<file path="config.mk">
export PLATFORM = ihp-sg13g2
export DESIGN_NAME = decode_flat
export DESIGN_NICKNAME = d
export VERILOG_FILES = /design/src/rtl/decode_if.sv /design/src/rtl/decode.sv /design/src/flat_wrapper.sv
export SDC_FILE = /design/constraint.sdc
export NUM_CORES = 1
export LEC_CHECK = 0
export ABC_AREA = 1
export BUFFER_PORTS_ARGS = -buffer_cell sg13g2_buf_2
export CELL_PAD_IN_SITES_DETAIL_PLACEMENT = 0
export CELL_PAD_IN_SITES_GLOBAL_PLACEMENT = 2
export CORE_UTILIZATION = 28
export CTS_CLUSTER_DIAMETER = 120
export DETAILED_ROUTE_END_ITERATION = 10
export PLACE_DENSITY_LB_ADDON = 0.1
export SLEW_MARGIN = 20
export SYNTH_ARGS = -nofsm -noshare
export SYNTH_HDL_FRONTEND = slang
export SYNTH_SLANG_ARGS = --single-unit
export TNS_END_PERCENT = 30
</file>
<file path="constraint.sdc">
create_clock -name i_clk -period 2.98 [get_ports i_clk]
set_clock_uncertainty 0.15 [all_clocks]
set_input_delay 0.149 -clock i_clk [delete_from_list [all_inputs] [get_ports i_clk]]
set_output_delay 0.149 -clock i_clk [all_outputs]
set_load 0.005 [all_outputs]
</file>
<file path="src/rtl/decode_if.sv">
// rtl/decode_if.sv - byte-stream in / coefficient-pair out handshake bundle for the decode block
interface decode_if;
    logic [3:0]  i_l;
    logic [63:0] i_ibytes;
    logic        i_ibytes_valid;
    logic        o_ibytes_ready;
    logic [23:0] o_coeffs;
    logic        o_coeffs_valid;
    logic        i_coeffs_ready;
    logic        o_done;

    modport slave (
        input  i_l, i_ibytes, i_ibytes_valid, i_coeffs_ready,
        output o_ibytes_ready, o_coeffs, o_coeffs_valid, o_done
    );

    modport master (
        output i_l, i_ibytes, i_ibytes_valid, i_coeffs_ready,
        input  o_ibytes_ready, o_coeffs, o_coeffs_valid, o_done
    );
endinterface

</file>
<file path="src/rtl/decode.sv">
// rtl/decode.sv - Kyber ByteDecode_l: 64-bit words in, two l-bit coefficients per beat out
// Optional DECODE_DEBUG_EN adds o_coeffs_debug holding the whole decoded polynomial.
module decode (
    input  logic            i_clk,
    input  logic            i_rst,
    decode_if.slave         bus
`ifdef DECODE_DEBUG_EN
    ,
    output logic [3071:0]   o_coeffs_debug
`endif
);
    localparam logic [11:0] Q     = 12'd3329;
    localparam int          NCOEF = 256;
    localparam logic [7:0]  NPAIR = 8'(NCOEF / 2);

    typedef enum logic [1:0] {S_IDLE, S_RUN, S_DONE} state_t;

    state_t      state_q;
    logic [87:0] buf_q;
    logic [6:0]  fill_q;
    logic [5:0]  words_q;
    logic [7:0]  pairs_q;
    logic [3:0]  l_q;
    logic [23:0] coeffs_q;
    logic        cvalid_q;
    logic        done_q;

    function automatic logic l_legal(input logic [3:0] l);
        return (l == 4'd1) || (l == 4'd4) || (l == 4'd5) ||
               (l == 4'd10) || (l == 4'd11) || (l == 4'd12);
    endfunction

    function automatic logic [11:0] reduce_q(input logic [11:0] c, input logic is12);
        return (is12 && c >= Q) ? c - Q : c;
    endfunction

    logic [6:0]  two_l;
    logic [5:0]  words_max;
    logic        ready;
    logic        word_fire;
    logic        take;
    logic        load;
    logic [12:0] mask13;
    logic [87:0] shifted_l;
    logic [11:0] c0;
    logic [11:0] c1;
    logic [87:0] buf_pop;
    logic [6:0]  fill_pop;
    logic [87:0] buf_d;
    logic [6:0]  fill_d;

    assign two_l     = {2'b00, l_q, 1'b0};
    assign words_max = {l_q, 2'b00};

    // Ready is masked during reset so nothing is offered while the block is being cleared.
    always_comb begin
        ready = 1'b0;
        if (!i_rst) begin
            case (state_q)
                S_IDLE:  ready = l_legal(bus.i_l);
                S_RUN:   ready = (fill_q < two_l) && (words_q < words_max);
                default: ready = 1'b0;
            endcase
        end
    end

    assign word_fire = bus.i_ibytes_valid & ready;
    assign take      = cvalid_q & bus.i_coeffs_ready;
    assign load      = (state_q == S_RUN) && (!cvalid_q || take) &&
                       (fill_q >= two_l) && (pairs_q < NPAIR);

    assign mask13    = (13'd1 << l_q) - 13'd1;
    assign shifted_l = buf_q >> l_q;
    assign c0        = reduce_q(buf_q[11:0] & mask13[11:0], l_q == 4'd12);
    assign c1        = reduce_q(shifted_l[11:0] & mask13[11:0], l_q == 4'd12);

    // Pop happens before the append so a same-cycle push lands right after the surviving bits.
    assign buf_pop  = load ? (buf_q >> two_l) : buf_q;
    assign fill_pop = load ? (fill_q - two_l) : fill_q;
    assign buf_d    = word_fire ? (buf_pop | ({24'd0, bus.i_ibytes} << fill_pop)) : buf_pop;
    assign fill_d   = word_fire ? (fill_pop + 7'd64) : fill_pop;

`ifdef DECODE_DEBUG_EN
    logic [3071:0] dbg_q;
    assign o_coeffs_debug = dbg_q;
`endif

    always_ff @(posedge i_clk or posedge i_rst) begin
        if (i_rst) begin
            state_q  <= S_IDLE;
            buf_q    <= '0;
            fill_q   <= '0;
            words_q  <= '0;
            pairs_q  <= '0;
            l_q      <= '0;
            coeffs_q <= '0;
            cvalid_q <= 1'b0;
            done_q   <= 1'b0;
`ifdef DECODE_DEBUG_EN
            dbg_q    <= '0;
`endif
        end else begin
            buf_q  <= buf_d;
            fill_q <= fill_d;
            case (state_q)
                S_IDLE: begin
                    done_q <= 1'b0;
                    if (word_fire) begin
                        l_q     <= bus.i_l;
                        words_q <= 6'd1;
                        pairs_q <= '0;
                        state_q <= S_RUN;
                    end
                end
                S_RUN: begin
                    if (word_fire) words_q <= words_q + 6'd1;
                    if (load) begin
                        coeffs_q <= {c0, c1};
                        cvalid_q <= 1'b1;
                        pairs_q  <= pairs_q + 8'd1;
`ifdef DECODE_DEBUG_EN
                        dbg_q[3071 - 24 * int'(pairs_q) -: 24] <= {c0, c1};
`endif
                    end else if (take) begin
                        cvalid_q <= 1'b0;
                        if (pairs_q == NPAIR) begin
                            state_q <= S_DONE;
                            done_q  <= 1'b1;
                        end
                    end
                end
                default: begin
                    done_q  <= 1'b0;
                    words_q <= '0;
                    state_q <= S_IDLE;
                end
            endcase
        end
    end

    assign bus.o_ibytes_ready = ready;
    assign bus.o_coeffs       = coeffs_q;
    assign bus.o_coeffs_valid = cvalid_q;
    assign bus.o_done         = done_q;
endmodule
</file>
<file path="src/flat_wrapper.sv">
// flat-port wrapper written by rule: the top's interface ports become plain ports
module decode_flat 
  (i_clk, i_rst, bus_i_l, bus_i_ibytes, bus_i_ibytes_valid, bus_i_coeffs_ready, bus_o_ibytes_ready, bus_o_coeffs, bus_o_coeffs_valid, bus_o_done);
  decode_if bus_i ();
  input  logic i_clk;
  input  logic i_rst;
  input wire logic [$bits(bus_i.i_l)-1:0] bus_i_l;
  input wire logic [$bits(bus_i.i_ibytes)-1:0] bus_i_ibytes;
  input wire logic [$bits(bus_i.i_ibytes_valid)-1:0] bus_i_ibytes_valid;
  input wire logic [$bits(bus_i.i_coeffs_ready)-1:0] bus_i_coeffs_ready;
  output wire logic [$bits(bus_i.o_ibytes_ready)-1:0] bus_o_ibytes_ready;
  output wire logic [$bits(bus_i.o_coeffs)-1:0] bus_o_coeffs;
  output wire logic [$bits(bus_i.o_coeffs_valid)-1:0] bus_o_coeffs_valid;
  output wire logic [$bits(bus_i.o_done)-1:0] bus_o_done;
  assign bus_i.i_l = bus_i_l;
  assign bus_i.i_ibytes = bus_i_ibytes;
  assign bus_i.i_ibytes_valid = bus_i_ibytes_valid;
  assign bus_i.i_coeffs_ready = bus_i_coeffs_ready;
  assign bus_o_ibytes_ready = bus_i.o_ibytes_ready;
  assign bus_o_coeffs = bus_i.o_coeffs;
  assign bus_o_coeffs_valid = bus_i.o_coeffs_valid;
  assign bus_o_done = bus_i.o_done;
  decode u_core (.i_clk(i_clk), .i_rst(i_rst), .bus(bus_i));
endmodule
</file>
==> results of run 1 <==
==> tightest hold or removal path, cell delays in order, from the launching register on <==
cell and delay [ns]:
dfrbpq_1 0.17, inv_1 0.03, a21oi_1 0.05
==> per-layer routing <==
layer / wire (um) / vias up / global-route usage
Metal5: 34 / - / 0
Metal4: 3940 / 2 / 0.00448
Metal3: 47600 / 441 / 0.181
Metal2: 47600 / 8534 / 0.234
Metal1: - / 9222 / -
==> stage by stage <==
stage / instances / hold WS (ns)
detailed placement: 2823 / 0.138
floorplan: 2580 / 0.113
global route: 2898 / 0.106
global placement: 2822 / 0.133
finish: 2898 / 0.140
CTS: 2890 / 0.0403
==> kinds of logic after synthesis <==
logic type / count (synthesis) / synth area share
and+or+nand+nor: 1425 / 0.412
xor gates and xnor gates: 9 / 0.00468
DFF: 140 / 0.246
muxes: 34 / 0.0221
AOI/OAI and AO/OA: 576 / 0.195
buffers and inverters: 396 / 0.120
==> flip-flops by register name, summed over array words and instances (netlist names) <==
register / flops
u_core.buf_q: 88
u_core.bus.o_coeffs: 24
u_core.pairs_q: 8
u_core.fill_q: 6
u_core.words_q: 6
u_core.l_q: 4
u_core.state_q: 2
u_core.bus.o_coeffs_valid: 1
u_core.bus.o_done: 1
==> final timing paths <==
kind / depth (start not counted) / slack [ns] / startpoint / endpoint
worst max-delay path: 21 / 0.32 / u_core.l_q[0]$_DFFE_PP0P_ / u_core.bus.o_coeffs[19]$_DFFE_PP0P_
worst min-delay path: 2 / 0.14 / u_core.bus.o_coeffs[18]$_DFFE_PP0P_ / u_core.bus.o_coeffs[18]$_DFFE_PP0P_
worst max register to register: 21 / 0.32 / u_core.l_q[0]$_DFFE_PP0P_ / u_core.bus.o_coeffs[19]$_DFFE_PP0P_
worst min register to register: 2 / 0.14 / u_core.bus.o_coeffs[18]$_DFFE_PP0P_ / u_core.bus.o_coeffs[18]$_DFFE_PP0P_
max in group asynchronous: 6 / 1.21 / i_rst / u_core.buf_q[46]$_DFF_PP0_
min in group asynchronous: 4 / 0.61 / i_rst / u_core.buf_q[23]$_DFF_PP0_
==> area by class of cell <==
| cell class | count | area, sq um | area share |
|---|---|---|---|
| multi-input combinational | 2044 | 17700 | 0.556 |
| sequential | 140 | 6860 | 0.215 |
| timing repair buffer | 448 | 3750 | 0.118 |
| clock buffer | 49 | 2220 | 0.0698 |
| inverter | 205 | 1230 | 0.0386 |
| clock inverter | 12 | 65.3 | 0.00205 |
==> repair_timing <==
item                                    4_1_cts  5_1_grt
resized for setup                             0       12
endpoints found under the setup margin        0       21
hold endpoints to repair                      9        1
hold buffers                                  6        1
setup buffers                                 0        7
==> cells in the mapped netlist, types with 6 or more instances <==
cell	number	area (sq um)
a21o_1	29	368
a21oi_1	181	1640
a221oi_1	12	174
a22oi_1	16	174
and2_1	22	200
and3_1	6	76.2
buf_1	104	755
buf_2	37	336
buf_4	24	348
buf_8	23	543
dfrbpq_1	140	6860
inv_1	176	958
inv_2	18	131
inv_4	8	87.1
mux2_1	34	617
nand2_1	726	5270
nand2_2	26	283
nand2b_1	101	916
nand3_1	284	2580
nand4_1	20	218
nor2_1	172	1250
nor2_2	15	163
nor2b_1	18	163
nor3_1	19	172
o21ai_1	333	3020
xnor2_1	8	116
==> results_dict.tcl, run 1 <==
set metrics [dict create \
    status "finished with violations" \
    violations "fanout limit" \
    antenna_cells 0 \
    cts_sinks 140 \
    max_stage_delay_ns 0.19 \
    relSlewSlack 0.814 \
    place_ws_ns 0.164 \
    tightestPinTransition_ns 0.466 \
    coreArea_sq_um 98900 \
    synthCells 2580 \
    dr.first_iter.drc_count 999 \
    via_count 18200 \
    rsz0062_at_grt "no" \
    syn_nets 2652 \
    cp-end-kind "flop" \
    setup_viol 0 \
    grt_pass1_vias 18800 \
    worstPathCellList "buf_4, buf_2, buf_2, buf_2, nand2_1, a21oi_1, nand2_2, nor4_2, nor2b_1, inv_1, nand2_2, nand2b_2, nor2_1, inv_1, nor2_2, nand2_1, nor2_2, nand2_1, nand2_1, nand3_1, o21ai_1" \
    synth.cell_area_sq_um 27900 \
    clk_path_buf_depth 3 \
    antenna_found_initial 0 \
    clock_latency_ns 0.33 \
    dp_hpwl_um 85900 \
    final_common_cell "nand2_1" \
    fmax_mhz 376 \
    io_buffer_count 98 \
    final_layout_size_suffix_gt1_frac 0.0987 \
    fin_area_sq_um 31900 \
    grt_util_all_layers 0.104 \
    slew_viol_final 0 \
    cts_tree "done" \
    cp-start-kind "flop" \
    nWellTaps 0 \
    wl_um 99200 \
    setup_tns_ns 0 \
    criticalPathCategory "flop to flop" \
    ys_ff_latch 140 \
    fill_cells 7138 \
    die_w_um 351 \
    dpl_cell_area_sq_um 29400 \
    drt_first_pass_iters 5 \
    drc_errors 0 \
    post_drt_wl_per_cell_um 34.2 \
    cap_violations 0 \
    ys_seq_area_frac 0.246 \
    ys_warn_count 1 \
    die_y_um 351 \
    ant_nets 0 \
    min_period_ns 2.66 \
    hold_violations 0 \
    rows 83 \
    slowest_stage "dfrbpq_1" \
    synth_flop_cell "dfrbpq_1" \
    grt_pass1_wl_um 142000 \
    layout_setup_ws_ns 0.320 \
    critPathArrivalTime_ns 2.70 \
    cp_max_fo 8 \
    ios 99 \
    cts_root_buf "buf_16" \
    nets 2960 \
    cts_buffers 49 \
    clk_pin_slew_worst_paths_ns 0.02 \
    synthToLayoutAreaGrowth_pct 14.1 \
    grt_overflow 0 \
    vias_per_cell 6.28 \
    gp_congestion 0.537 \
    start_util 0.282 \
    syn_area_per_cell_sq_um 10.8 \
    finish.utilization 0.322 \
    path_buf_inv 6 \
    synth_cell_types 37 \
    hold_class "flop to flop" \
    min_period_over_period 0.893 \
    dieArea_sq_um 123000 \
    cts_htree_levels 5 \
    crit_top_cell "nand2_1" \
    final_cell_mix "nand2_1, o21ai_1, buf_1" \
    grt_max_degree 17 \
    drv_fanout 1 \
    cp_data_required_time_ns 3.02 \
    critPathTopFamily "simple AND/OR/NAND/NOR gates" \
]
Power of run 1 is left out: the tool's default activity adds up to more than one toggle a clock period on the data nets, which glitch-free logic cannot reach.
==> inputs of run 2 (changes only) <==
--- a/config.mk
+++ b/config.mk
@@ -5,7 +5,6 @@
 export SDC_FILE = /design/constraint.sdc
 export NUM_CORES = 1
 export LEC_CHECK = 0
-export ABC_AREA = 1
 export BUFFER_PORTS_ARGS = -buffer_cell sg13g2_buf_2
 export CELL_PAD_IN_SITES_DETAIL_PLACEMENT = 0
 export CELL_PAD_IN_SITES_GLOBAL_PLACEMENT = 2
==> run 2 against run 1 <==
- the flow still finishes with violations (fanout limit)
- non-clock buffer count grew 157
- fmax shrank 6.2%
- critical path depth fell by 7
- routed wire length up 26%
- via count increased by 14%
- area after synthesis is 25% higher
- worst hold slack worse by 0.045 ns
- flip-flop and latch count unchanged
- final cell count fell by 3.9%
- sequential share of layout area down 3.6 points
- synthesized cell count shrank 2.8%
- register-to-register slack got worse by 0.17 ns
==> results_dict.tcl, run 2 <==
set metrics [dict create \
    status "finished with violations" \
    violations "fanout limit" \
    ys_warn_count 1 \
    min_period_ns 2.83 \
    wl_um 125000 \
    grt_util_all_layers 0.106 \
    cp-start-kind "flop" \
    dr.first_iter.drc_count 1552 \
    synth_xor_area_frac 0.00877 \
    nets 2848 \
    reg2reg_depth 14 \
    via_count 20800 \
    drt_first_pass_iters 7 \
    criticalPathCategory "flop to flop" \
    drc_errors 0 \
    final_cell_mix "buf_1, mux2_1, nand2_1" \
    p_per_area_nw_per_um2 283 \
    gp_congestion 0.505 \
    die_y_um 387 \
    hold_violations 0 \
    rsz0062_at_grt "yes" \
    ys_seq_area_frac 0.197 \
    cp_max_fo 8 \
    ant_nets 0 \
    min_period_over_period 0.951 \
    hold_class "input pin to flop" \
    final_common_cell "buf_1" \
    top_register "u_core.buf_q" \
    antenna_found_initial 0 \
    synth.top_cell.area_share 0.197 \
    die_w_um 387 \
    synth.cell_area_sq_um 34800 \
    syn_area_per_cell_sq_um 13.9 \
    final_layout_size_suffix_gt1_frac 0.104 \
    slew_viol_final 0 \
    synthCells 2508 \
    setup_viol 0 \
    cts_buffers 49 \
    clk_pin_slew_worst_paths_ns 0.02 \
    syn_nets 2580 \
    antenna_cells 0 \
    fill_cells 8378 \
    synthMuxAreaShare 0.244 \
    cp_data_required_time_ns 3.00 \
    cp-end-kind "flop" \
    yosys.area.top_type "dfrbpq_1" \
    nWellTaps 0 \
    vias_per_cell 7.46 \
    yosysMostFrequentCell "mux2_1" \
    start_util 0.284 \
    wl_metal2_um 61600 \
    cts_sinks 140 \
    grt_pass1_vias 21100 \
    synth_compound_area_frac 0.201 \
    coreArea_sq_um 122000 \
    relSlewSlack 0.804 \
    setup_tns_ns 0 \
    synth_cell_types 44 \
    post_drt_wl_per_cell_um 44.9 \
    ios 99 \
    synth_flop_cell "dfrbpq_1" \
    clock_latency_ns 0.30 \
    dieArea_sq_um 150000 \
    grt_max_degree 17 \
    ys_ff_latch 140 \
    critPathArrivalTime_ns 2.86 \
    wl_metal4_um 6640 \
    fin_hold_ws_ns 0.0948 \
    synth_simple_gate_area_share 0.218 \
    synth_comb_area_leader "multiplexers" \
    clk_path_buf_depth 3 \
    drv_fanout 1 \
    rows 92 \
    grt_pass1_wl_um 177000 \
    leakage_uw 5.43 \
    irDropWorstVdd_v 0.00375 \
    cts_tree "done" \
    holdPathStages 4 \
    fmax_mhz 353 \
    cts_root_buf "buf_16" \
    grt_overflow 0 \
    io_buffer_count 98 \
    largest_reg_flops 88 \
    wl_metal3_um 56800 \
    synth_area_leaders "dfrbpq_1, mux2_1, mux4_1, a221oi_1, o21ai_1" \
    cap_violations 0 \
    dp_hpwl_um 106000 \
    synth_common_cells "mux2_1, nand2_1, buf_1" \
    synthToLayoutAreaGrowth_pct 9.87 \
    cts_htree_levels 5 \
    tightestPinTransition_ns 0.491 \
]
==> run 2: per-layer routing <==
metal / global-route usage / part of all wire
Metal2: 0.252 / 0.49
Metal3: 0.173 / 0.45
Metal4: 0.00761 / 0.053
Metal5: 0 / 0.00078
==> run 2: metrics by stage <==
stage	total power, uW	instance area, sq um	utilization	worst slack, ns	std cells
4_1_cts	10800	38100	0.312	0.0105	2783
5_1_grt	11400	38200	0.312	-0.0578	2786
2_1_floorplan	6120	34800	-	0.448	2508
3_5_place_dp	7510	35800	0.292	0.0258	2717
6_report	10800	38200	0.312	0.145	2786
3_3_place_gp	7530	35800	0.292	0.0108	2715
==> run 2: timing repair <==
action / 4_1_cts / 5_1_grt
endpoints found under the setup margin: 0 / 69
hold buffers: 5 / 0
setup buffers: 0 / 3
gates resized for setup: 0 / 11
endpoints found under the hold margin: 6 / 0
==> run 2: cell families after synthesis <==
logic type / count (synthesis)
multiplexers: 373
flip-flops: 140
AND/OR/NAND/NOR: 857
XOR/XNOR: 21
AO/OA/AOI/OAI: 637
buffers and inverters: 480
==> run 2: worst paths after layout <==
path / endpoint / slack, ns / startpoint
worst max register to register: u_core.buf_q[40]$_DFF_PP0_ / 0.15 / u_core.l_q[2]$_DFFE_PP0P_
worst min register to register: u_core.bus.o_coeffs[7]$_DFFE_PP0P_ / 0.13 / u_core.bus.o_coeffs[7]$_DFFE_PP0P_
worst max-delay path: u_core.buf_q[40]$_DFF_PP0_ / 0.15 / u_core.l_q[2]$_DFFE_PP0P_
worst min-delay path: u_core.buf_q[1]$_DFF_PP0_ / 0.09 / bus_i_ibytes[1]
min in group asynchronous: u_core.buf_q[58]$_DFF_PP0_ / 0.22 / i_rst
max in group asynchronous: u_core.buf_q[47]$_DFF_PP0_ / 1.27 / i_rst
==> run 2: worst max-delay path: stages, from the launching register on <==
cell	delay (ns)
dfrbpq_1	0.21
buf_1	0.15
inv_2	0.12
a221oi_1	0.29
or2_1	0.22
buf_4	0.17
buf_1	0.22
nor3_1	0.10
nor4_1	0.20
a21oi_1	0.18
mux4_1	0.30
mux2_1	0.21
buf_8	0.10
nand2_1	0.03
nand2_1	0.06
==> run 2: layout make-up <==
| type | count | area [sq um] | share of cell area |
|---|---|---|---|
| Clock buffer | 49 | 2220 | 0.0582 |
| Timing Repair Buffer | 605 | 5150 | 0.135 |
| Sequential cell | 140 | 6860 | 0.180 |
| Multi-Input combinational cell | 1888 | 23400 | 0.612 |
| Inverter | 92 | 532 | 0.0139 |
| Clock inverter | 12 | 65.3 | 0.00171 |
==> run 2: where the power goes <==
group	total (uW)	switching [uW]	internal (uW)
Combinational	3920	2200	1730
Sequential	3610	449	3160
Clock	3280	887	2390
Total	10800	3530	7280
(Power assumes the default switching activity.)
==> inputs of run 3 (changes only) <==
--- a/config.mk
+++ b/config.mk
@@ -6,11 +6,14 @@
 export NUM_CORES = 1
 export LEC_CHECK = 0
 export BUFFER_PORTS_ARGS = -buffer_cell sg13g2_buf_2
+export CAP_MARGIN = 5
 export CELL_PAD_IN_SITES_DETAIL_PLACEMENT = 0
 export CELL_PAD_IN_SITES_GLOBAL_PLACEMENT = 2
+export CORE_ASPECT_RATIO = 1.25
 export CORE_UTILIZATION = 28
 export CTS_CLUSTER_DIAMETER = 120
 export DETAILED_ROUTE_END_ITERATION = 10
+export GPL_TIMING_DRIVEN = 0
 export PLACE_DENSITY_LB_ADDON = 0.1
 export SLEW_MARGIN = 20
 export SYNTH_ARGS = -nofsm -noshare
==> run 3 against run 2 <==
- flip-flop and latch count unchanged
- worst hold slack better by 0.036 ns
- core utilization is 3.3 points higher
- register-to-register slack got worse by 0.09 ns
- critical path type unchanged
- sequential share of layout area is 1.7 points lower
- the flow still finishes with violations (fanout limit)
- die area increased by 0.10%
- largest cell class unchanged
- non-clock buffer count is 191 higher
- critical path depth unchanged
- sequential power down 5%
- combinational power is 19% higher
- final cell count is 6.9% higher
- highest routed layer unchanged
==> results_dict.tcl, run 3 (synthesized netlist as in run 2, its figures left out) <==
set metrics [dict create \
    status "finished with violations" \
    violations "fanout limit" \
    endpoint "u_core.buf_q[69]$_DFF_PP0_" \
    cp_num_cells 14 \
    crit_top_cell "buf_2" \
    dpl_cell_area_sq_um 36900 \
    reg2reg_to "u_core.buf_q[69]$_DFF_PP0_" \
    cp-end-kind "flop" \
    final_cell_mix "buf_1, mux2_1, nand2_1" \
    grt_pass1_wl_um 231000 \
    max_stage_delay_ns 0.28 \
    min_period_over_period 0.982 \
    coreArea_sq_um 123000 \
    clk_pin_slew_worst_paths_ns 0.02 \
    top_register "u_core.buf_q" \
    slew_viol_final 0 \
    final_common_cell "buf_1" \
    die_w_um 350 \
    p_per_area_nw_per_um2 270 \
    cts_root_buf "buf_16" \
    largest_reg_flops 88 \
    grt_overflow 0 \
    critPathTopFamily "buffers and inverters" \
    cp_max_fo 8 \
    clock_latency_ns 0.31 \
    antenna_cells 0 \
    multi_input_area_sq_um 23500 \
    gp_congestion 0.564 \
    fill_cells 8278 \
    fin_area_sq_um 42300 \
    grt_pass1_vias 22700 \
    cp_data_required_time_ns 2.99 \
    cts_sinks 140 \
    worstPathCellList "buf_4, inv_2, buf_2, buf_2, buf_1, buf_2, buf_1, buf_2, nand3_1, a21oi_2, mux4_1, a22oi_1, a221oi_1, o21ai_1" \
    drc_errors 0 \
    path_buf_inv 8 \
    dp_hpwl_um 149000 \
    post_drt_wl_per_cell_um 58.6 \
    vias_per_cell 8.06 \
    start_util 0.284 \
    drt_first_pass_iters 5 \
    antenna_found_initial 0 \
    fmax_mhz 342 \
    finalPower_uw 11400 \
    grt_util_all_layers 0.148 \
    nWellTaps 0 \
    grt_max_degree 17 \
    hold_class "flop to flop" \
    via_count 24000 \
    dpl.cell_count 2797 \
    fin_hold_ws_ns 0.131 \
    cap_violations 0 \
    r2r_start "u_core.fill_q[1]$_DFF_PP0_" \
    crit_start "u_core.fill_q[1]$_DFF_PP0_" \
    criticalPathCategory "flop to flop" \
    die_y_um 429 \
    dieArea_sq_um 150000 \
    cts_tree "done" \
    io_buffer_count 40 \
    ant_nets 0 \
    slowest_stage "a221oi_1" \
    reg2reg_depth 14 \
    dr.first_iter.drc_count 2772 \
    ios 99 \
    synthToLayoutAreaGrowth_pct 21.6 \
    nets 3039 \
    rsz0062_at_grt "yes" \
    ff_latch_area_sq_um 6860 \
    min_period_ns 2.93 \
    cts_buffers 49 \
    holdPathStages 2 \
    irDropWorstVdd_v 0.00837 \
    clk_path_buf_depth 3 \
    regToRegSetupSlack_ns 0.05 \
    stdcell_count 2977 \
    rows 103 \
    tightestPinTransition_ns 0.427 \
    leakage_uw 5.26 \
    cts_htree_levels 5 \
    critPathArrivalTime_ns 2.94 \
    hold_violations 0 \
    setup_viol 0 \
    relSlewSlack 0.830 \
    final_layout_size_suffix_gt1_frac 0.200 \
    drv_fanout 1 \
    cp-start-kind "flop" \
    wl_um 175000 \
]
[run 3: cell types whose count changed in the layout (fill, tap and decap cells not counted), sizes merged]
cell,change
buf,+191
[run 3: layout make-up]
type	count	area share
Sequential cell	140	0.162
Buffer	385	0.101
Clock inverter	12	0.00154
Inverter	92	0.0127
Timing Repair Buffer	411	0.113
Multi-Input combinational cell	1888	0.557
Clock buffer	49	0.0526
[run 3: through the flow]
stage | util | setup WS [ns] | TNS [ns]
global placement | 0.287 | -0.594 | -26.50
finish | 0.345 | 0.0529 | 0
CTS | 0.336 | -0.0260 | -0.0626
floorplan | - | 0.448 | 0
detailed placement | 0.301 | -1.42 | -97.90
global route | 0.345 | -0.0300 | -0.0911
[run 3: timing repair]
action                     4_1_cts  5_1_grt
pin swaps                       67       53
gates cloned                     0        0
setup buffers                   80       37
hold buffers                     5        0
setup endpoints to repair      119      105
resized for setup              269      141
hold endpoints to repair         7        0
[run 3: tightest hold or removal path, cell delays in order (launching register included)]
cell and delay (ns):
dfrbpq_1 0.17, inv_1 0.03, a21oi_1 0.05
[run 3: layer usage]
| metal | global-route usage | wire [um] | vias up |
|---|---|---|---|
| Metal4 | 0.0647 | 31400 | 43 |
| Metal5 | 0.000411 | 353 | - |
| Metal3 | 0.183 | 61500 | 1796 |
| Metal2 | 0.366 | 81400 | 11900 |
| Metal1 | - | - | 10200 |
[run 3: worst min path at each step]
stage	slack (ns)	end	startpoint
after global routing	0.14	u_core.bus.o_coeffs[1]$_DFFE_PP0P_	u_core.bus.o_coeffs[1]$_DFFE_PP0P_
after detailed placement	0.13	u_core.bus.o_coeffs[15]$_DFFE_PP0P_	u_core.bus.o_coeffs[15]$_DFFE_PP0P_
final	0.13	u_core.bus.o_done$_DFFE_PP0P_	u_core.bus.o_done$_DFFE_PP0P_
after floorplan	0.09	u_core.l_q[1]$_DFFE_PP0P_	bus_i_l[1]
after CTS	0.1	u_core.l_q[2]$_DFFE_PP0P_	bus_i_ibytes_valid
after global placement	0.13	u_core.bus.o_coeffs[6]$_DFFE_PP0P_	u_core.bus.o_coeffs[6]$_DFFE_PP0P_
[run 3: report_power, final]
| group | internal [uW] | switching [uW] | total [uW] |
|---|---|---|---|
| registers | 3160 | 272 | 3430 |
| logic | 1960 | 2690 | 4660 |
| clock network | 2390 | 929 | 3330 |
